`src/rtl/cfg_seq_pkg.sv`:
```
// ---------------------------------------------------------------------------
// cfg_seq_pkg
// Shared definitions for the camera-sensor configuration sequencer:
//   - FSM state encoding (legacy-compatible localparam constants)
//   - bit-field positions inside a 24-bit LUT word {reg_addr, data}
//   - default delay / count constants used as parameter defaults
// ---------------------------------------------------------------------------
package cfg_seq_pkg;

    // Sequencer states
    localparam logic [2:0] ST_INIT = 3'd0;
    localparam logic [2:0] ST_LOAD = 3'd1;
    localparam logic [2:0] ST_REQ  = 3'd2;
    localparam logic [2:0] ST_GAP  = 3'd3;
    localparam logic [2:0] ST_DONE = 3'd4;
    localparam logic [2:0] ST_ERR  = 3'd5;

    // LUT word layout: {reg_addr[23:16], data[15:0]}
    localparam int ADDR_MSB = 23;
    localparam int ADDR_LSB = 16;
    localparam int DATA_MSB = 15;

    // Shared delay counter width (wide enough for the power-up delay)
    localparam int CNT_W = 24;

    // Defaults: 20 ms power-up at 50 MHz, 100-cycle inter-transaction gap
    localparam logic [23:0] DEF_INIT_DLY  = 24'd1_000_000;
    localparam logic [15:0] DEF_GAP_DLY   = 16'd100;
    localparam logic [7:0]  DEF_READ_NUM  = 8'd2;
    localparam logic [3:0]  DEF_MAX_RETRY = 4'd3;

endpackage

```
`src/rtl/cfg_delay_cnt.sv`:
```
// ---------------------------------------------------------------------------
// cfg_delay_cnt
// Loadable down-counter with a zero flag. One instance is shared by the
// power-up (INIT) and inter-transaction (GAP) delays; the sequencer reloads
// it on entry to each waiting state.
// Ports:
//   clk, rst_n  : clock, asynchronous active-low reset (loads RESET_VAL)
//   load        : load load_val this cycle (has priority over dec)
//   load_val    : value to load
//   dec         : decrement by one, saturating at zero
//   zero        : count is zero
// ---------------------------------------------------------------------------
module cfg_delay_cnt #(
    parameter int           W         = 24,
    parameter logic [W-1:0] RESET_VAL = '0
) (
    input  logic         clk,
    input  logic         rst_n,
    input  logic         load,
    input  logic [W-1:0] load_val,
    input  logic         dec,
    output logic         zero
);

    logic [W-1:0] count;

    // Counter register; reset value lets the sequencer start its
    // power-up wait straight out of reset without an extra load cycle.
    always_ff @(posedge clk or negedge rst_n) begin
        if (!rst_n) begin
            count <= RESET_VAL;
        end else if (load) begin
            count <= load_val;
        end else if (dec && (count != '0)) begin
            count <= count - W'(1);
        end
    end

    assign zero = (count == '0);

endmodule

```
`src/rtl/i2c_cfg_sequencer.sv`:
```
// ---------------------------------------------------------------------------
// i2c_cfg_sequencer
// Walks the sensor configuration LUT from index 0 to lut_size-1 and issues
// one I2C transaction per entry. The first READ_NUM entries are reads whose
// data is compared with the LUT value; the rest are register writes. A
// power-up delay precedes the first transfer and a fixed gap follows each
// transfer. NACKed transfers are retried up to MAX_RETRY times.
// Ports:
//   clk, rst_n        : clock, asynchronous active-low reset
//   cfg_start         : restart pulse, honoured only in DONE/ERR
//   lut_index/lut_data: LUT address out, {reg_addr, data} back (comb.)
//   lut_size          : number of valid LUT entries
//   i2c_req/rw/addr/wdata : request to the I2C master (held while req=1)
//   i2c_done/nack/rdata   : completion pulse and status from the master
//   cfg_busy          : sequence in progress
//   cfg_done/cfg_err  : sticky completion / abort flags
//   id_mismatch       : sticky, a read returned unexpected data
// ---------------------------------------------------------------------------
module i2c_cfg_sequencer
    import cfg_seq_pkg::*;
#(
    parameter logic [23:0] INIT_DLY  = DEF_INIT_DLY,
    parameter logic [15:0] GAP_DLY   = DEF_GAP_DLY,
    parameter logic [7:0]  READ_NUM  = DEF_READ_NUM,
    parameter logic [3:0]  MAX_RETRY = DEF_MAX_RETRY
) (
    input  logic        clk,
    input  logic        rst_n,
    input  logic        cfg_start,
    output logic [7:0]  lut_index,
    input  logic [23:0] lut_data,
    input  logic [7:0]  lut_size,
    output logic        i2c_req,
    output logic        i2c_rw,
    output logic [7:0]  i2c_addr,
    output logic [15:0] i2c_wdata,
    input  logic        i2c_done,
    input  logic        i2c_nack,
    input  logic [15:0] i2c_rdata,
    output logic        cfg_busy,
    output logic        cfg_done,
    output logic        cfg_err,
    output logic        id_mismatch
);

    // Counter reload values: a wait of N cycles runs N-1 down to 0
    localparam logic [CNT_W-1:0] INIT_RELOAD = INIT_DLY - 24'd1;
    localparam logic [CNT_W-1:0] GAP_RELOAD  = {8'd0, GAP_DLY} - 24'd1;

    logic [2:0]       state;
    logic [3:0]       retry_cnt;
    logic             last_ok;
    logic             cnt_load;
    logic             cnt_dec;
    logic             cnt_zero;
    logic [CNT_W-1:0] cnt_val;

    cfg_delay_cnt #(
        .W         (CNT_W),
        .RESET_VAL (INIT_RELOAD)
    ) u_delay (
        .clk      (clk),
        .rst_n    (rst_n),
        .load     (cnt_load),
        .load_val (cnt_val),
        .dec      (cnt_dec),
        .zero     (cnt_zero)
    );

    // Delay counter control: reload on entry to GAP (any transfer that does
    // not abort) and on a restart into INIT; count down while waiting.
    always_comb begin
        cnt_load = 1'b0;
        cnt_dec  = 1'b0;
        cnt_val  = INIT_RELOAD;
        case (state)
            ST_INIT: cnt_dec = !cnt_zero;
            ST_GAP:  cnt_dec = !cnt_zero;
            ST_REQ: begin
                if (i2c_done && (!i2c_nack || (retry_cnt < MAX_RETRY))) begin
                    cnt_load = 1'b1;
                    cnt_val  = GAP_RELOAD;
                end
            end
            ST_DONE, ST_ERR: cnt_load = cfg_start;
            default: ;
        endcase
    end

    // Main sequencer FSM and registered outputs. last_ok remembers whether
    // the transfer before GAP succeeded, so a NACK reissues the same index.
    always_ff @(posedge clk or negedge rst_n) begin
        if (!rst_n) begin
            state       <= ST_INIT;
            lut_index   <= 8'd0;
            i2c_req     <= 1'b0;
            i2c_rw      <= 1'b0;
            i2c_addr    <= 8'd0;
            i2c_wdata   <= 16'd0;
            cfg_busy    <= 1'b0;
            cfg_done    <= 1'b0;
            cfg_err     <= 1'b0;
            id_mismatch <= 1'b0;
            retry_cnt   <= 4'd0;
            last_ok     <= 1'b0;
        end else begin
            case (state)
                ST_INIT: begin
                    cfg_busy <= 1'b1;
                    if (cnt_zero) begin
                        state <= ST_LOAD;
                    end
                end
                ST_LOAD: begin
                    if (lut_index >= lut_size) begin
                        state    <= ST_DONE;
                        cfg_done <= 1'b1;
                        cfg_busy <= 1'b0;
                    end else begin
                        i2c_addr  <= lut_data[ADDR_MSB:ADDR_LSB];
                        i2c_wdata <= lut_data[DATA_MSB:0];
                        i2c_rw    <= (lut_index < READ_NUM);
                        i2c_req   <= 1'b1;
                        state     <= ST_REQ;
                    end
                end
                ST_REQ: begin
                    if (i2c_done) begin
                        i2c_req <= 1'b0;
                        if (!i2c_nack) begin
                            // For reads, i2c_wdata still holds the expected value
                            if (i2c_rw && (i2c_rdata != i2c_wdata)) begin
                                id_mismatch <= 1'b1;
                            end
                            retry_cnt <= 4'd0;
                            last_ok   <= 1'b1;
                            state     <= ST_GAP;
                        end else if (retry_cnt < MAX_RETRY) begin
                            retry_cnt <= retry_cnt + 4'd1;
                            last_ok   <= 1'b0;
                            state     <= ST_GAP;
                        end else begin
                            state    <= ST_ERR;
                            cfg_err  <= 1'b1;
                            cfg_busy <= 1'b0;
                        end
                    end
                end
                ST_GAP: begin
                    if (cnt_zero) begin
                        if (last_ok) begin
                            lut_index <= lut_index + 8'd1;
                        end
                        state <= ST_LOAD;
                    end
                end
                ST_DONE, ST_ERR: begin
                    if (cfg_start) begin
                        state       <= ST_INIT;
                        lut_index   <= 8'd0;
                        cfg_done    <= 1'b0;
                        cfg_err     <= 1'b0;
                        id_mismatch <= 1'b0;
                        retry_cnt   <= 4'd0;
                        cfg_busy    <= 1'b1;
                    end
                end
                default: state <= ST_INIT;
            endcase
        end
    end

endmodule

```
`config.mk`:
```
export PLATFORM = ihp-sg13g2
export DESIGN_NAME = i2c_cfg_sequencer
export DESIGN_NICKNAME = d
export VERILOG_FILES = /design/src/rtl/cfg_seq_pkg.sv /design/src/rtl/cfg_delay_cnt.sv /design/src/rtl/i2c_cfg_sequencer.sv
export SDC_FILE = /design/constraint.sdc
export NUM_CORES = 1
export LEC_CHECK = 0
export BUFFER_PORTS_ARGS = -buffer_cell sg13g2_buf_4
export CORE_ASPECT_RATIO = 0.5
export CORE_MARGIN = 20
export CORE_UTILIZATION = 40
export CTS_BUF_LIST = sg13g2_buf_2
export CTS_CLUSTER_SIZE = 6
export DETAILED_ROUTE_END_ITERATION = 16
export PLACE_DENSITY = 0.69
export SYNTH_ARGS = -nofsm -noshare
export SYNTH_HDL_FRONTEND = slang
export SYNTH_SLANG_ARGS = --single-unit
```
`constraint.sdc`:
```
create_clock -name clk -period 2.61 [get_ports clk]
set_clock_uncertainty 0.2 [all_clocks]
set_input_delay 0.1305 -clock clk [delete_from_list [all_inputs] [get_ports clk]]
set_output_delay 0.1305 -clock clk [all_outputs]
set_load 0.005 [all_outputs]
```
# == Word-level counts from Yosys, hierarchy flattened ==
# Cells that the tools add are included.
# W data, S select, Z words.
# word_totals
out_inout_bits,38
ff_bits,70
input_bits,53
# op_classes
n_lt_le_gt_ge,3
muxes,45
n_eq_ne,19
n_addsub,3
n_reduce_logical,27
bitwise,1
# ops
cell,count
$mux W24,2
$mux W20,2
$logic_not A24 Y1,1
$mux W8,3
$reduce_bool A24 Y1,1
$sub A24 B1 Y24 const B,1
$ne A2 B2 Y1 const B,10
$mux W1,19
$mux W3,6
$mux W4,4
$ne A16 B16 Y1,1
$pmux W8 S2,1
$pmux W3 S4,1
$reduce_and A3 Y1,4
$pmux W1 S2,5
$reduce_and A5 Y1,2
$reduce_bool A2 Y1,5
$add A8 B1 Y8 const B,1
$ge A8 B8 Y1,1
$lt A8 B2 Y1 const B,1
$pmux W4 S2,1
$reduce_and A4 Y1,2
$eq A3 B2 Y1 const B,2
$eq A3 B3 Y1 const B,2
15 further kinds,20

# == Logic depth before layout (Yosys ltp) ==
# Gate-level depths: netlist of run 1.
# logic_depth
depth_word,6
depth_mapped,8
ltp_nobuf,6

# == Modules after synthesis ==
# From an unflattened synthesis of run 1, not the netlist that was laid out.
# unflattened
cells_unflattened,387
hier_area_um2,6885.5
# by_module_without_submodules
module,instances,seq_area_each_um2,cells_per_inst,area_per_inst_um2
i2c_cfg_sequencer,1,2253.5,238,4443.4
cfg_delay_cnt,1,1175.7,149,2442.1

# == Worst setup path before layout of run 1 ==
# OpenSTA, ideal clock, no wires.
# synth_path
path_type,register to register
from,reg lut_index[1]
to,reg i2c_wdata[4]
path_slack_ns,0.990
arrival_time_ns,1.302
required_ns,2.292
stages_incl_launch_ff,9
cell_sequence,dfrbpq_1 > nor2b_2 > a221oi_1 > a21o_1 > nand4_1 > a21o_1 > buf_8 > buf_16 > mux2_1
# synth_between
elab_chain_cells,3
# synth_rtl
element,line_no,text
start: declaration,i2c_cfg_sequencer.sv:30,"output logic [7:0] lut_index,"
start signal: assignment,i2c_cfg_sequencer.sv:152,lut_index <= lut_index + 8'd1;
$ge A8 B8 Y1,i2c_cfg_sequencer.sv:115,if (lut_index >= lut_size) begin
$not A1 Y1 (no source line),-,
$reduce_and A2 Y1 (no source line),-,
end signal: assignment,i2c_cfg_sequencer.sv:121,i2c_wdata <= lut_data[DATA_MSB:0];
end: declaration,i2c_cfg_sequencer.sv:36,"output logic [15:0] i2c_wdata,"
# No other way between the ends.
# A chain may end at the register's enable or synchronous reset.

# == Worst setup path in the final report of run 1 ==
# layout_path
from,reg lut_index[2]
to,reg i2c_wdata[10]
# The elaborated chain is that of the path after synthesis.

==> out/results.ini, run 1 <==
[timing]
drv_fanout=1
max_freq_ghz=0.482
final.setup.tns_ps=0
grt_setup_unrepaired=no
relSlewSlack_pct=83.7
period_needed_ps=2080
fin_crit_sh_pct=79.5
finalMaxSlewViolations=0
whs_ps=18.7
setup_violations=0
max_slew.worst_pin.slew_ps=408
hold_viol_final=0

[power]
pwr_density_cell_nw_per_um2=496
power.leakage_nw=508
vdd_ir_drop_max_v=0.00415

[place]
finalWeightedCongestion=0.545
hpwl_mm=10.8
port_buffers=90

[logic_synthesis]
ys_types=30
synth_nets=426
yosys.area.top_type=dfrbpq_1
syn_inst=373
synth_top_area_share_pct=51.6
syn_area_um2=6650
synth-seq-area-share_pct=51.6
ys_top_cells_by_count=dfrbpq_1, o21ai_1, nor2_1
ys.flop_type=dfrbpq_1
avgSynthCellArea_um2=17.8
synth_warnings=1
yosysMostFrequentCell=dfrbpq_1
ys_ff_latch=70
synthTopCellsByArea=dfrbpq_1, mux2_1, xor2_1

[clock_network]
cts_tree=built
insertion_delay_ps=330
ctsResizeCount=0
cts_inserted_buffers=17
holdBufCountCts=30
cts_sinks=70
clockBufferDepth=2
path_clk_slew_ps=60
cts_root_buffer=buf_2
cts_max_level=4
cts_setup_buffers=0

[worst_setup_path]
startpoint=lut_index[2]
end_kind=register
cp.depth=8
startpoint_type=register
rr_endpoint=i2c_wdata[10]
r2r_slack_ps=530
crit_type=reg -> reg
crit_path_cell_trace=nand2b_1, a221oi_1, a21o_1, nand4_1, a21o_1, buf_1, buf_1, mux2_1
critical_path.top_delay_family=compound AO/OA/AOI/OAI gates
cp_slowest_cell=a21o_1
arrival_ps=2080
crit_path_max_incr_delay_ps=260
ff2ff_path_depth=8
critPathBufInv=2
cp.required_ps=2610
path_max_fanout=8
r2r-start=lut_index[2]
critPathCapture=i2c_wdata[10]

[floorplanning]
io_pins=91
num_rows=23
core_um2=15800
die_height_um=131
nWellTaps=0
die_w_um=222
start_util_pct=42.1
die-area_um2=29200

[final_layout]
seq_area_um2=3430
diodes=0
multi_input_area_um2=2950
nFillCells=867
nets=580
drive_above_1_share_pct=21.9
area_growth_pct=30.4

[routing]
wl_mm=14.0
drt_first_pass_iters=4
wl_per_cell_um=26.2
drtAntennaViolNets=0
drt-initial-drc-count=166
dr_wl_metal4_um=178
metal2_length_mm=7.71
dr_wl_metal3_mm=6.12
via_per_inst=5.93
num_vias=3174
drc=0

[flow_run]
drv_cap=0

[hold_path]
worstHoldPathType=in -> reg

[status]
violations=max-fanout violations
status=finished with violations

[global_routing]
grt_max_degree=17
grt_pass1_vias=3301
grtUsageTotal_pct=6.45
antenna_found_initial=0
overflow=0
grt_pass1_wl_mm=21.7

[layout by cell type, fill, tap and decap left out]
| cell type | Yosys | routed |
|---|---|---|
| nand3_1 | 21 | 21 |
| inv_1 | 17 | 27 |
| nor4_1 | 10 | 10 |
| buf_1 | 8 | 27 |
| or3_1 | 1 | 1 |
| and3_1 | 2 | 2 |
| nand4_1 | 16 | 16 |
| a21o_1 | 9 | 9 |
| nor2b_1 | 11 | 11 |
| nor2b_2 | 1 | 1 |
| nand3b_1 | 4 | 4 |
| nand2_1 | 21 | 21 |
| dlygate4sd3_1 | 0 | 30 |
| and4_1 | 6 | 6 |
| and2_1 | 10 | 10 |
| mux2_2 | 8 | 8 |
| or2_1 | 4 | 4 |
| dfrbpq_1 | 70 | 70 |
| xnor2_1 | 5 | 5 |
| nand2b_1 | 12 | 12 |
| a21oi_1 | 25 | 25 |
| nor3_1 | 7 | 7 |
| o21ai_1 | 33 | 33 |
| xor2_1 | 21 | 21 |
| mux2_1 | 17 | 17 |
| buf_4 | 0 | 90 |
| a221oi_1 | 3 | 3 |
| and4_2 | 1 | 1 |
| buf_2 | 1 | 17 |
| nor2_1 | 26 | 26 |
[worst min-delay path by stage]
| stage | start | endpoint | slack, ps | cells after the start |
|---|---|---|---|---|
| global placement | u_delay.count[23] | u_delay.count[23] | 70 | 2 |
| finish | lut_size[6] | i2c_rw | 20 | 6 |
| detailed placement | cfg_err | cfg_err | 80 | 2 |
| floorplan | cfg_start | u_delay.count[2] | 20 | 1 |
| global route | lut_size[6] | state[2] | 20 | 6 |
| CTS | lut_size[6] | i2c_rw | 7 | 6 |
[state kept, by name (all words and copies together) (netlist names)]
name,count
cfg_busy,1
i2c_addr,8
last_ok,1
id_mismatch,1
state,3
u_delay.count,24
cfg_done,1
retry_cnt,4
i2c_req,1
cfg_err,1
i2c_wdata,16
i2c_rw,1
lut_index,8
[cell type report]
type	count	area share, %
Sequential cell	70	39.5
Multi-Input combinational cell	274	34.0
Timing Repair Buffer	147	23.0
Clock buffer	17	1.78
Inverter	17	1.07
Clock inverter	10	0.628
[worst min-delay path: stages]
cell,delay (ps)
buf_4,60
inv_1,60
nand2_1,60
nand4_1,70
nor3_1,50
a21o_1,70
[per-stage QoR]
stage	setup slack [ps]	util [%]	area [µm²]	power, W	std cells
after global placement	637	50.4	7970	0.00388	478
after global routing	364	54.8	8670	0.00454	535
final	534	54.8	8670	0.00430	535
after floorplan	990	-	6650	0.00333	373
after CTS	537	54.8	8670	0.00432	535
after detailed placement	569	50.4	7970	0.00391	478
[per-layer routing]
metal	share of wire [%]	up-vias	GRT usage, %
Metal1	-	1680	-
Metal2	55	1437	16.0
Metal3	44	55	10.4
Metal4	1.3	2	0
Metal5	0.064	-	0
[kinds of logic after synthesis]
kind of cell,share of synthesized area (%)
muxes,7.04
AOI/OAI and AO/OA,10.3
xor gates and xnor gates,5.67
DFF,51.6
buffers and inverters,4.12
and+or+nand+nor,21.3
[where the power goes]
part / switching [W] / internal [W]
logic: 0.000635 / 0.000892
clock network: 0.000243 / 0.000138
registers: 0.000282 / 0.00211
Note: power is estimated with default switching activity, not from simulation.
==> inputs of run 2 (changes only) <==
ABC_AREA = 1   (was not set)
PLACE_DENSITY = 0.68   (was 0.69)
clock period = 1.98 ns   (was 2.61 ns; I/O delays follow)
==> run 2 against run 1 <==
  * Sequential power is 27% higher
  * Largest power group unchanged
  * Fmax is 3.9% higher
  * Clock power is 36% higher
  * Worst setup slack worse by 550 ps
  * Non-clock buffer count is 37 higher
  * Combinational power is 60% higher
  * The run ends with max-fanout violations, negative setup slack unresolved
  * Synthesized cell count is 19% higher
  * Global-route usage hardly changed
  * Final cell count is 19% higher
  * Via count is 8.6% higher
  * Critical path type unchanged
==> out/results.ini, run 2 <==
[global_routing]
overflow=0
grtUsageTotal_pct=6.43
antenna_found_initial=0
grt_pass1_vias=3465
grt_pass1_wl_mm=22.6
grt_max_degree=17

[final_layout]
drive_above_1_share_pct=24.3
final_common_cell=buf_4
largest_reg_flops=24
fin_util_pct=55.7
nets=684
top_regs=u_delay.count (24), i2c_wdata (16)
nFillCells=928
top_register=u_delay.count
final_cell_mix=buf_4, nand2_1, dfrbpq_1
area_growth_pct=34.6
diodes=0

[logic_synthesis]
ys_top_cells_by_count=nand2_1, dfrbpq_1, nand3_1
yosysMostFrequentCell=nand2_1
synthTopCellsByArea=dfrbpq_1, nand2_1, nand3_1
ys_ff_latch=70
synth_top_area_share_pct=49.0
syn_inst=445
yosys.area.top_type=dfrbpq_1
ys_types=25
synth-seq-area-share_pct=49.0
avgSynthCellArea_um2=15.7
synth_warnings=1
syn_area_um2=7010
synth_nets=498
ys.flop_type=dfrbpq_1

[clock_network]
cts_sinks=70
path_clk_slew_ps=70
clockBufferDepth=2
cts_tree=built
cts_inserted_buffers=17
cts_max_level=4
cts_root_buffer=buf_2
insertion_delay_ps=340

[timing]
max_freq_ghz=0.501
setup_violations=7
setup_slack_ps=-17.0
drv_fanout=1
final.setup.tns_ps=-62.3
relSlewSlack_pct=87.7
hold_viol_final=0
fin_crit_sh_pct=101
finalMaxSlewViolations=0
period_needed_ps=2000
grt_setup_unrepaired=yes
max_slew.worst_pin.slew_ps=308

[worst_setup_path]
path_max_fanout=7
ff2ff_path_depth=12
cp.required_ps=2000
critPathBufInv=1
startpoint=u_delay.count[0]
crit_type=reg -> reg
crit_path_max_incr_delay_ps=210
critical_path.top_delay_family=simple AND/OR/NAND/NOR gates
cp_slowest_cell=dfrbpq_2
crit_path_cell_trace=nand2_2, nor3_2, nand4_1, nor3_2, nand4_1, nor3_2, nand3_1, nand2_2, nand2_2, buf_8, nand2_2, nand2_2
r2r_slack_ps=-20
end_kind=register
arrival_ps=2020
startpoint_type=register
crit_path_frequent_cell=nand2_2
r2r-start=u_delay.count[0]
rr_endpoint=u_delay.count[16]

[place]
hpwl_mm=11.1
finalWeightedCongestion=0.528
port_buffers=90

[floorplanning]
die-area_um2=30300
nWellTaps=0
io_pins=91
core_um2=16900
start_util_pct=41.4
num_rows=24
die_height_um=134
die_w_um=227

[power]
vdd_ir_drop_max_v=0.0288
combPwrFrac_pct=40.8
power.leakage_nw=539
switching_share_pct=29.0
p_clk_share_pct=8.6
pwr_density_cell_nw_per_um2=637
internal-power_w=0.00426
seqPwrFrac_pct=50.5
p_sw_w=0.00174

[routing]
via_per_inst=5.40
wl_mm=14.9
drtAntennaViolNets=0
drt_first_pass_iters=4
drc=0
num_vias=3448
drt-initial-drc-count=167
wl_per_cell_um=23.3

[hold_path]
hold_depth=8
worstHoldPathType=in -> reg
min_to=state[2]
hp-start=lut_size[6]

[status]
status=finished with violations
violations=max-fanout violations, negative setup slack

[flow_run]
drv_cap=0

==> run 2: worst max path at each step <==
stage                     cells after the start  slack (ps)                 to
after floorplan                              13         180   u_delay.count[7]
after global placement                       12         110  u_delay.count[16]
after detailed placement                     12          20  u_delay.count[16]
after CTS                                    12           1  u_delay.count[16]
after global routing                         12        -140  u_delay.count[19]
final                                        12         -20  u_delay.count[16]
==> run 2: worst register-to-register path, delay by kind of cell (launching register included) <==
kind,cells,stage delay (ps)
AND/OR/NAND/NOR,11,1330
flip-flops,1,210
buffers and inverters,1,130
==> run 2: cells by family after synthesis <==
kind of cell / Yosys count / share of synthesized area, %
multiplexers: 24 / 6.22
AND/OR/NAND/NOR: 206 / 24.7
buffers and inverters: 68 / 7.67
AO/OA/AOI/OAI: 46 / 6.08
flip-flops: 70 / 49.0
XOR/XNOR: 31 / 6.42
==> run 2: repair_timing <==
action | in CTS | in global routing
setup buffers | 0 | 21
endpoints found under the setup margin | 0 | 33
hold buffers | 31 | 0
gates resized for setup | 0 | 33
endpoints found under the hold margin | 46 | 0
==> run 2: metal layers <==
layer	wire (µm)	GRT usage, %	up-vias
Metal4	237	0	0
Metal1	-	-	1878
Metal2	8720	17.0	1519
Metal5	0	0	-
Metal3	5910	9.66	51
==> run 2: through the flow <==
stage	instances	power [W]	setup WS [ps]	hold WS (ps)	instance area, µm²
after floorplan	445	0.00439	179	-19.5	7010
after global placement	560	0.00510	114	70.8	8410
after detailed placement	560	0.00514	17.1	72.0	8410
after CTS	618	0.00571	0.976	26.3	9120
after global routing	639	0.00635	-145	43.4	9430
final	639	0.00600	-17.0	28.5	9430
==> run 2: layout make-up <==
cell class	instances	area, µm²	area share, %
multi-input cells	307	3100	32.9
inverters	51	285	3.02
flip-flops and latches	70	3430	36.4
clock buffers	17	154	1.64
repair buffers	184	2400	25.4
clock inverters	10	54.4	0.577
==> run 2: power groups by stage <==
| stage | combinational (W) | clock, W | sequential, W |
|---|---|---|---|
| finish | 0.00245 | 0.000519 | 0.00303 |
| global route | 0.00268 | 0.000590 | 0.00308 |
| CTS | 0.00215 | 0.000525 | 0.00303 |
| detailed placement | 0.00207 | 0 | 0.00307 |
| global placement | 0.00205 | 0 | 0.00305 |
| floorplan | 0.00140 | 0 | 0.00299 |
==> inputs of run 3 (changes only) <==
RECOVER_POWER = 25   (was not set)
==> run 3 against run 2 <==
  * The flow still finishes with violations (max-fanout violations, negative setup slack)
  * Worst setup slack got worse by 3.7 ps
  * Via count fell by 0.52%
  * Wire length rose by 0.18%
  * Sequential cell count did not move
  * Sequential share of layout area barely moved
  * Fmax fell by 0.18%
==> out/results.ini, run 3 (synthesized netlist as in run 2, its figures left out) <==
[status]
status=finished with violations
violations=max-fanout violations, negative setup slack

[final_layout]
final_common_cell=buf_4
largest_reg_flops=24
nets=684
diodes=0
fin_util_pct=55.6
final_cell_mix=buf_4, nand2_1, dfrbpq_1
area_growth_pct=34.5
drive_above_1_share_pct=24.1
top_regs=u_delay.count (24), i2c_wdata (16)
fin_cells=639
top_register=u_delay.count

[routing]
via_per_inst=5.37
drtAntennaViolNets=0
drc=0
drt-initial-drc-count=162
num_vias=3430
wl_per_cell_um=23.3
drt_first_pass_iters=4
wl_mm=14.9

[timing]
fin_crit_sh_pct=101
whs_ps=34.3
period_needed_ps=2000
relSlewSlack_pct=87.6
setup_violations=10
max_freq_ghz=0.500
grt_setup_unrepaired=yes
setup_slack_ps=-20.7
final.setup.tns_ps=-119
max_slew.worst_pin.slew_ps=312
finalMaxSlewViolations=0
hold_viol_final=0
drv_fanout=1

[clock_network]
clockBufferDepth=2
cts_tree=built
insertion_delay_ps=340
cts_inserted_buffers=17
cts_root_buffer=buf_2
cts_sinks=70
cts_max_level=4
path_clk_slew_ps=70

[global_routing]
grt_pass1_vias=3465
grtUsageTotal_pct=6.43
grt_max_degree=17
antenna_found_initial=0
grt_pass1_wl_mm=22.6
overflow=0

[floorplanning]
nWellTaps=0
io_pins=91
num_rows=24
start_util_pct=41.4
die_height_um=134
die_w_um=227
die-area_um2=30300
core_um2=16900

[place]
finalWeightedCongestion=0.528
dp.cells=560
port_buffers=90
hpwl_mm=11.1

[power]
pwr_density_cell_nw_per_um2=637
p_sw_w=0.00174
internal-power_w=0.00426
combPwrFrac_pct=40.8
vdd_ir_drop_max_v=0.0289
seqPwrFrac_pct=50.6
power.leakage_nw=539
switching_share_pct=29.0
p_clk_share_pct=8.6

[worst_setup_path]
rr_endpoint=u_delay.count[16]
startpoint_type=register
path_max_fanout=7
r2r-start=u_delay.count[0]
arrival_ps=2020
crit_type=reg -> reg
end_kind=register
ff2ff_path_depth=12
r2r_slack_ps=-20
cp.required_ps=2000

[hold_path]
min_to=state[2]
hold_depth=8
hp-start=lut_size[6]
worstHoldPathType=in -> reg

[flow_run]
drv_cap=0

==> run 3: cell count changes in the layout (fill, tap and decap cells not counted) <==
cell   before  now
buf_4      93   92
buf_1      49   50
==> run 3: metal layers <==
layer | vias up | global-route usage (%) | wire [µm]
Metal1 | 1878 | - | -
Metal2 | 1504 | 17.0 | 8770
Metal3 | 48 | 9.66 | 5920
Metal4 | 0 | 0 | 205
Metal5 | - | 0 | 0
==> run 3: how the worst max path moves through the flow <==
stage	from	endpoint	slack, ps	cells after the start
CTS	u_delay.count[1]	u_delay.count[16]	1	12
detailed placement	u_delay.count[1]	u_delay.count[16]	20	12
floorplan	u_delay.count[1]	u_delay.count[7]	180	13
finish	u_delay.count[0]	u_delay.count[16]	-20	12
global route	u_delay.count[0]	u_delay.count[19]	-140	12
global placement	u_delay.count[1]	u_delay.count[16]	110	12
==> run 3: layout make-up <==
type / count / area [µm²]
clock buffer: 17 / 154
clock inverter: 10 / 54.4
fill: 927 / 7520
inverter: 51 / 285
multi-input combinational: 307 / 3100
sequential: 70 / 3430
timing repair buffer: 184 / 2390
==> run 3: power by group through the flow <==
| stage | Combinational [W] | Sequential, W | Clock (W) |
|---|---|---|---|
| 4_1_cts | 0.00215 | 0.00303 | 0.000525 |
| 3_5_place_dp | 0.00207 | 0.00307 | 0 |
| 6_report | 0.00245 | 0.00303 | 0.000516 |
| 5_1_grt | 0.00268 | 0.00308 | 0.000590 |
| 3_3_place_gp | 0.00205 | 0.00305 | 0 |
| 2_1_floorplan | 0.00140 | 0.00299 | 0 |
==> run 3: worst max-delay path: stages, from the launching register on <==
cell	delay, ps
dfrbpq_2	210
nand2_2	70
nor3_2	130
nand4_1	190
nor3_2	150
nand4_1	190
nor3_2	160
nand3_1	120
nand2_2	120
nand2_2	140
buf_8	130
nand2_2	30
nand2_2	40
==> run 3: per-stage QoR <==
step | total power, W | setup WS (ps) | area [µm²]
floorplan | 0.00439 | 179 | 7010
CTS | 0.00571 | 0.976 | 9120
detailed placement | 0.00514 | 17.1 | 8410
global route | 0.00635 | -145 | 9420
global placement | 0.00510 | 114 | 8410
finish | 0.00600 | -20.7 | 9420
==> run 3: timing repair <==
item	in CTS	in global routing
hold buffers	31	0
setup buffers	0	21
endpoints found under the hold margin	46	0
setup endpoints to repair	0	33
gates resized for setup	0	33
